### src/rtl/exp6_pkg.sv
// Shared constants and sequence ROM contents for the exp6 memory-sequence game datapath.
package exp6_pkg;

  localparam int unsigned END_W        = 4;
  localparam int unsigned DADO_W       = 4;
  localparam int unsigned ROM_PROF     = 16;
  localparam int unsigned MEIO_RODADAS = 7;
  localparam int unsigned FIM_RODADAS  = 15;

  // Sequence words; element [k] is the word stored at address k.
  localparam logic [ROM_PROF-1:0][DADO_W-1:0] ROM_CONTEUDO = {
    4'd4, 4'd1, 4'd8, 4'd8, 4'd4, 4'd4, 4'd2, 4'd2,
    4'd1, 4'd1, 4'd2, 4'd4, 4'd8, 4'd4, 4'd2, 4'd1
  };

endpackage

### src/rtl/exp6_fluxo_dados_rom.sv
// Asynchronous-read 16x4 sequence ROM addressed by the address counter.
module exp6_rom_16x4
  import exp6_pkg::*;
(
  input  logic [END_W-1:0]  endereco,
  output logic [DADO_W-1:0] dado
);

  assign dado = ROM_CONTEUDO[endereco];

endmodule

### src/rtl/exp6_fluxo_dados.sv
// Datapath for the memory-sequence game: counters, timers, sequence ROM,
// move/level registers, button edge detector and LED drive.
// Optional build macro EXP6_SYNC_BOTOES_EN adds a 2-flop button synchronizer.
module exp6_fluxo_dados
  import exp6_pkg::*;
#(
  parameter int unsigned TM_CICLOS    = 1000,
  parameter int unsigned TEMPO_CICLOS = 5000
) (
  input  logic              clock,
  input  logic              reset,
  input  logic              zeraC,
  input  logic              contaC,
  input  logic              zeraCR,
  input  logic              contaCR,
  input  logic              zeraTM,
  input  logic              contaTM,
  input  logic              zeraTempo,
  input  logic              contaTempo,
  input  logic              zeraR,
  input  logic              registraR,
  input  logic              registraN,
  input  logic              ativa_leds,
  input  logic [3:0]        botoes,
  input  logic              nivel_tempo_in,
  input  logic              nivel_jogadas_in,
  output logic              fimC,
  output logic              fimCR,
  output logic              meioCR,
  output logic              fimTM,
  output logic              meioTM,
  output logic              fimTempo,
  output logic              meioTempo,
  output logic              enderecoIgualRodada,
  output logic              jogada_feita,
  output logic              jogada_correta,
  output logic              nivel_tempo,
  output logic              nivel_jogadas,
  output logic [3:0]        leds,
  output logic [3:0]        db_contagem,
  output logic [3:0]        db_rodada,
  output logic [3:0]        db_jogada,
  output logic [3:0]        db_memoria
);

  localparam int unsigned TM_W    = $clog2(TM_CICLOS);
  localparam int unsigned TEMPO_W = $clog2(TEMPO_CICLOS);

  localparam logic [TM_W-1:0]    TM_FIM     = TM_W'(TM_CICLOS - 1);
  localparam logic [TM_W-1:0]    TM_MEIO    = TM_W'(TM_CICLOS / 2 - 1);
  localparam logic [TEMPO_W-1:0] TEMPO_FIM  = TEMPO_W'(TEMPO_CICLOS - 1);
  localparam logic [TEMPO_W-1:0] TEMPO_MEIO = TEMPO_W'(TEMPO_CICLOS / 2 - 1);

  logic [END_W-1:0]   contagem;
  logic [END_W-1:0]   rodada;
  logic [TM_W-1:0]    tm;
  logic [TEMPO_W-1:0] tempo;
  logic [DADO_W-1:0]  jogada;
  logic [DADO_W-1:0]  dadoMemoria;
  logic [3:0]         botoesS;
  logic               prev;

`ifdef EXP6_SYNC_BOTOES_EN
  logic [3:0] botoesMeta;
  logic [3:0] botoesSinc;

  // Two-flop synchronizer for the asynchronous player buttons
  always_ff @(posedge clock or posedge reset) begin
    if (reset) begin
      botoesMeta <= '0;
      botoesSinc <= '0;
    end else begin
      botoesMeta <= botoes;
      botoesSinc <= botoesMeta;
    end
  end

  assign botoesS = botoesSinc;
`else
  assign botoesS = botoes;
`endif

  // Address counter, wraps naturally at 15
  always_ff @(posedge clock or posedge reset) begin
    if (reset)       contagem <= '0;
    else if (zeraC)  contagem <= '0;
    else if (contaC) contagem <= contagem + END_W'(1);
  end

  // Round counter, wraps naturally at 15
  always_ff @(posedge clock or posedge reset) begin
    if (reset)        rodada <= '0;
    else if (zeraCR)  rodada <= '0;
    else if (contaCR) rodada <= rodada + END_W'(1);
  end

  // Show timer wraps so the control unit can keep counting into the off gap
  always_ff @(posedge clock or posedge reset) begin
    if (reset)        tm <= '0;
    else if (zeraTM)  tm <= '0;
    else if (contaTM) tm <= (tm == TM_FIM) ? '0 : tm + TM_W'(1);
  end

  // Play timer saturates so its end/half flags stay asserted
  always_ff @(posedge clock or posedge reset) begin
    if (reset)                               tempo <= '0;
    else if (zeraTempo)                      tempo <= '0;
    else if (contaTempo && tempo != TEMPO_FIM) tempo <= tempo + TEMPO_W'(1);
  end

  // Player move register
  always_ff @(posedge clock or posedge reset) begin
    if (reset)          jogada <= '0;
    else if (zeraR)     jogada <= '0;
    else if (registraR) jogada <= botoesS;
  end

  // Level register, cleared only by reset
  always_ff @(posedge clock or posedge reset) begin
    if (reset) begin
      nivel_tempo   <= 1'b0;
      nivel_jogadas <= 1'b0;
    end else if (registraN) begin
      nivel_tempo   <= nivel_tempo_in;
      nivel_jogadas <= nivel_jogadas_in;
    end
  end

  // Previous any-button-pressed state for the press edge detector
  always_ff @(posedge clock or posedge reset) begin
    if (reset) prev <= 1'b0;
    else       prev <= |botoesS;
  end

  exp6_rom_16x4 u_rom (
    .endereco (contagem),
    .dado     (dadoMemoria)
  );

  assign fimC                = (contagem == END_W'(FIM_RODADAS));
  assign fimCR               = (rodada == END_W'(FIM_RODADAS));
  assign meioCR              = (rodada == END_W'(MEIO_RODADAS));
  assign fimTM               = (tm == TM_FIM);
  assign meioTM              = (tm == TM_MEIO);
  assign fimTempo            = (tempo == TEMPO_FIM);
  assign meioTempo           = (tempo >= TEMPO_MEIO);
  assign enderecoIgualRodada = (contagem == rodada);
  assign jogada_feita        = (|botoesS) & ~prev;
  assign jogada_correta      = (dadoMemoria == jogada);
  assign leds                = ativa_leds ? dadoMemoria : botoesS;
  assign db_contagem         = contagem;
  assign db_rodada           = rodada;
  assign db_jogada           = jogada;
  assign db_memoria          = dadoMemoria;

endmodule

### config.mk
export PLATFORM = ihp-sg13g2
export DESIGN_NAME = exp6_fluxo_dados
export DESIGN_NICKNAME = d
export VERILOG_FILES = /design/src/rtl/exp6_pkg.sv /design/src/rtl/exp6_fluxo_dados_rom.sv /design/src/rtl/exp6_fluxo_dados.sv
export SDC_FILE = /design/constraint.sdc
export NUM_CORES = 1
export LEC_CHECK = 0
export BUFFER_PORTS_ARGS = -buffer_cell sg13g2_buf_2
export CORE_ASPECT_RATIO = 1.25
export CORE_MARGIN = 22
export CORE_UTILIZATION = 45
export CTS_CLUSTER_SIZE = 6
export DETAILED_ROUTE_END_ITERATION = 7
export GPL_TIMING_DRIVEN = 0
export PLACE_DENSITY_LB_ADDON = 0.1
export SYNTH_ARGS = -nofsm -noshare
export SYNTH_HDL_FRONTEND = slang
export SYNTH_SLANG_ARGS = --single-unit
### constraint.sdc
create_clock -name clock -period 1.05 [get_ports clock]
set_clock_uncertainty 0.15 [all_clocks]
set_input_delay 0.0525 -clock clock [delete_from_list [all_inputs] [get_ports clock]]
set_output_delay 0.0525 -clock clock [all_outputs]
set_load 0.01 [all_outputs]
==> results.txt <==
The per-instance average area after synthesis works out to 16.11 µm². The total overflow left after global routing is 0. STA classifies the critical path endpoint as a primary output. In the post-synthesis netlist, the biggest area contributors are dfrbpq_1 (48%), nor2_1 (6.7%), xnor2_1 (5.9%). The critical path goes through buf_1 > nor2_1 > a221oi_1 > xnor2_1 > nor4_2 > buf_2. For the floorplan core area, the log shows 8475 µm².

The logs give 1907 µm² for the area of all sequential standard cells and 2 for the maximum buffer depth of the clock tree. The worst path needs 1.398 ns of the cycle, external delays included. After detailed routing, the average wire length per cell comes to 23.63 µm. Data on the critical path is required at its endpoint by 0.85 ns. At the pin with the least slew margin, the transition time is 0.3124 ns. The post-synth net total was 263. The floorplan step set the die width to 127.4 µm. Counting cells, the worst reg-to-reg path comes to 5. Summing the sequential cell areas from Yosys gives 47.57% of the chip area. For this design the total switching power over the nets is 0.0005703 W. The final count of hold timing violations is 0. In the final layout, the share of cells above drive strength 1 is 38.78%.

Number of setup violations in the final report: 36. In this run, the clock network consumes 22.2% of the power. The run gives 0.23 ns as the clock latency at the later pin of the worst-skew pair. The cell area that synthesis handed to floorplanning was 3914 µm². 0 antenna diodes ended up in the layout. For this run, the share of the core covered by cells in the final layout is 70.84%. The post-layout net count was 408.

The root buffer cell is buf_4. The reg2reg setup slack is -0.12 ns, and the initial antenna violation count is 0. Per report_power, the combinational group accounts for 13.8% of the total. The final standard cell count with taps included and fillers excluded came out at 392. The post-route antenna net violation count was 0; the largest net degree at the start of global routing was 9. The final layout contains routed wiring with a total length of 9.264 mm.

The top cell type by area accounts for 47.57% of the synthesized area. The via count of the first global-routing pass was 2,249. For this configuration, the core starts out at a cell density of 46.18%.

For the arrival time of the worst setup path, the log shows 1.20 ns. The flow inserted 0 tap cells. Routability-driven placement finished with a final weighted congestion of 0.5383. In the detailed route, the total length drawn on Metal4 is 275 µm.

The critical path's slowest cell is a221oi_1. During placement, the flow inserted port buffers numbering 51. After synthesis, the netlist uses 29 different library cells. The clock buffer count from CTS came out at 9. For the final max-slew violation count, the log shows 0.

Setup repair after global routing could not meet its margin everywhere. Dividing total power by cell area gives a power density of 532.8 nW/µm². Global-route wire length before repair: 14.14 mm. The smallest hold slack was 0.01777 ns.

Static timing analysis puts the maximum clock frequency at 715.2 MHz. The via density per instance is 5.648. In this run the worst path has a maximum fanout of 3. The count of vias placed by the detailed router was 2,214; the final setup slack of the worst path was -0.3483 ns.

The launching element type of the critical path was a flop. In this run, synthesis produced a sequential element count of 38. The total global-route track usage was 6.784%; the count of warnings emitted by yosys was 1. The layout overhead on the synthesized area is 53.41%, and the die height is 148.3 µm. The first-pass iteration count of the detailed router was 4. Sequential cells account for 64.0% of the total power. After routing the design area is 6004 µm².

Worst max-slew margin expressed relative to the limit: 87.54%. The final critical path takes up 133.2% of the cycle. The critical path crosses 6 cells after its start point. The kind of cell with the highest combined delay on the critical path is buffers and inverters.

Together, buffers and inverters on the worst path number 2. The total number of H-tree levels came out at 3. The setup path with the least slack is of type reg -> out. Across the run, the number of max-cap violations was 0. TritonCTS built the clock tree.

The tools report the number of max-fanout violations in the final report as 0. The reported leakage power came out at 201.0 nW. The final reports fail on negative setup slack. Once placement finished, the instance area stood at 4503 µm². Once placement completed, the tool counted placed cells totaling 306.

The classification of the worst-slack hold path is in -> async. The count of boundary I/O pins is 52, and the multi-input logic area is 2141 µm². Summed over all nets, the half-perimeter wirelength after detailed placement is 5.560 mm.

The layout has 398 filler cells. In this design, the stage delay of the slowest critical-path cell is 0.21 ns. The fraction of power spent switching nets came out at 17.83%.

In the routed design, unresolved DRC markers number 0. The first routing iteration left 183 violations. For this block, wires on Metal2 add up to 5.389 mm. The run gives 3.599 mm as the total Metal3 wirelength after detailed routing.

The cell accounting for the most synthesized area is dfrbpq_1. The tools report the number of standard-cell rows in the floorplan as 27. Across the VDD grid, the largest voltage drop is 6976 µV.

After technology mapping, the gate count stands at 243. The tools report the floorplan die area as 18,890 µm². The run finished, with violations left. Among all flip-flop cells after synthesis, the most frequent one is dfrbpq_1. The clock transition at the registers of the reported paths was 0.04 ns; the number of sinks handled by clock tree synthesis was 38. The internal portion of the total power is 0.002628 W.
[registers in the layout, summed over array words and instances, names as in the netlist]
name / count
tempo: 13
tm: 10
db_contagem: 4
db_jogada: 4
db_rodada: 4
nivel_jogadas: 1
nivel_tempo: 1
prev: 1
[worst register-to-register path, delay by kind of cell, from the launching register on]
family / cells / stage delay [ns]
DFF: 1 / 0.21
and+or+nand+nor: 3 / 0.47
buffers and inverters: 1 / 0.15
AOI/OAI and AO/OA: 1 / 0.07
[cells in the final DEF, fill, tap and decap left out, drive strengths merged, types with 8 or more instances in the layout]
master and count:
nor2 36, a21oi 14, and2 8, buf 131
nor4 12, xnor2 16, dlygate4sd3 20, nand2 18
nand2b 9, xor2 14, inv 17, dfrbpq 38
nand3 9, nor3 9
[through the flow]
stage	total power [W]	setup slack (ns)	TNS (ns)
6_report	0.003199	-0.3483	-4.067
2_1_floorplan	0.002204	-0.03590	-0.1121
5_1_grt	0.003314	-0.4578	-6.258
3_5_place_dp	0.002346	-0.2875	-3.037
3_3_place_gp	0.002334	-0.1752	-1.851
4_1_cts	0.003180	-0.3596	-3.084
[cell usage after synthesis (all sizes together) (2+ instances only)]
cell and instances:
a21o 2, a21oi 14, a221oi 2, and2 8, and3 2, and4 2, buf 6, dfrbpq 38
inv 15, mux2 5, nand2 18, nand2b 9, nand3 9, nand3b 4, nand4 6, nor2 36
nor2b 5, nor3 9, nor4 12, o21ai 4, or3 2, or4 3, xnor2 16, xor2 14
[path summary, 6_finish.rpt]
path,end,startpoint
setup reg to reg,tempo[0],tempo[4]
setup / recovery,jogada_correta,db_contagem[3]
hold reg to reg,tempo[0],tempo[2]
min in group clock,tm[5],zeraTM
hold / removal,tempo[9],reset
max in group asynchronous,tm[5],reset
[routing by layer]
metal	up-vias	track usage (%)	share of wire [%]
Metal3	52	9.147	39
Metal2	1006	19.23	58
Metal1	1156	-	-
Metal4	0	0	3.0
Metal5	-	0	0
[area by class of cell]
type	count	area share (%)
flip-flops and latches	38	31.76
plain buffers	6	1.360
clock buffers	13	2.659
repair buffers	134	26.84
inverters	15	1.541
multi-input cells	184	35.66
clock inverters	2	0.1813
[power groups by stage]
stage / registers, W / clock network, W / logic (W)
after floorplan: 0.00206 / 0 / 0.000142
after global placement: 0.00206 / 0 / 0.000270
after detailed placement: 0.00207 / 0 / 0.000281
after CTS: 0.00204 / 0.000733 / 0.000405
after global routing: 0.00205 / 0.000791 / 0.000474
final: 0.00205 / 0.000711 / 0.000441
[cells by family after synthesis]
| family | share of synthesized area (%) |
|---|---|
| AO/OA/AOI/OAI | 5.841 |
| XOR/XNOR | 11.13 |
| AND/OR/NAND/NOR | 29.86 |
| flip-flops | 47.57 |
| buffers and inverters | 3.292 |
| multiplexers | 2.318 |
[what timing repair did]
action,in CTS,in global routing
hold buffers,22,1
setup endpoints to repair,36,41
resized for setup,65,35
hold endpoints to repair,32,1
pin swaps,30,18
setup buffers,41,11
No activity file was read; power rests on OpenSTA's default activity.
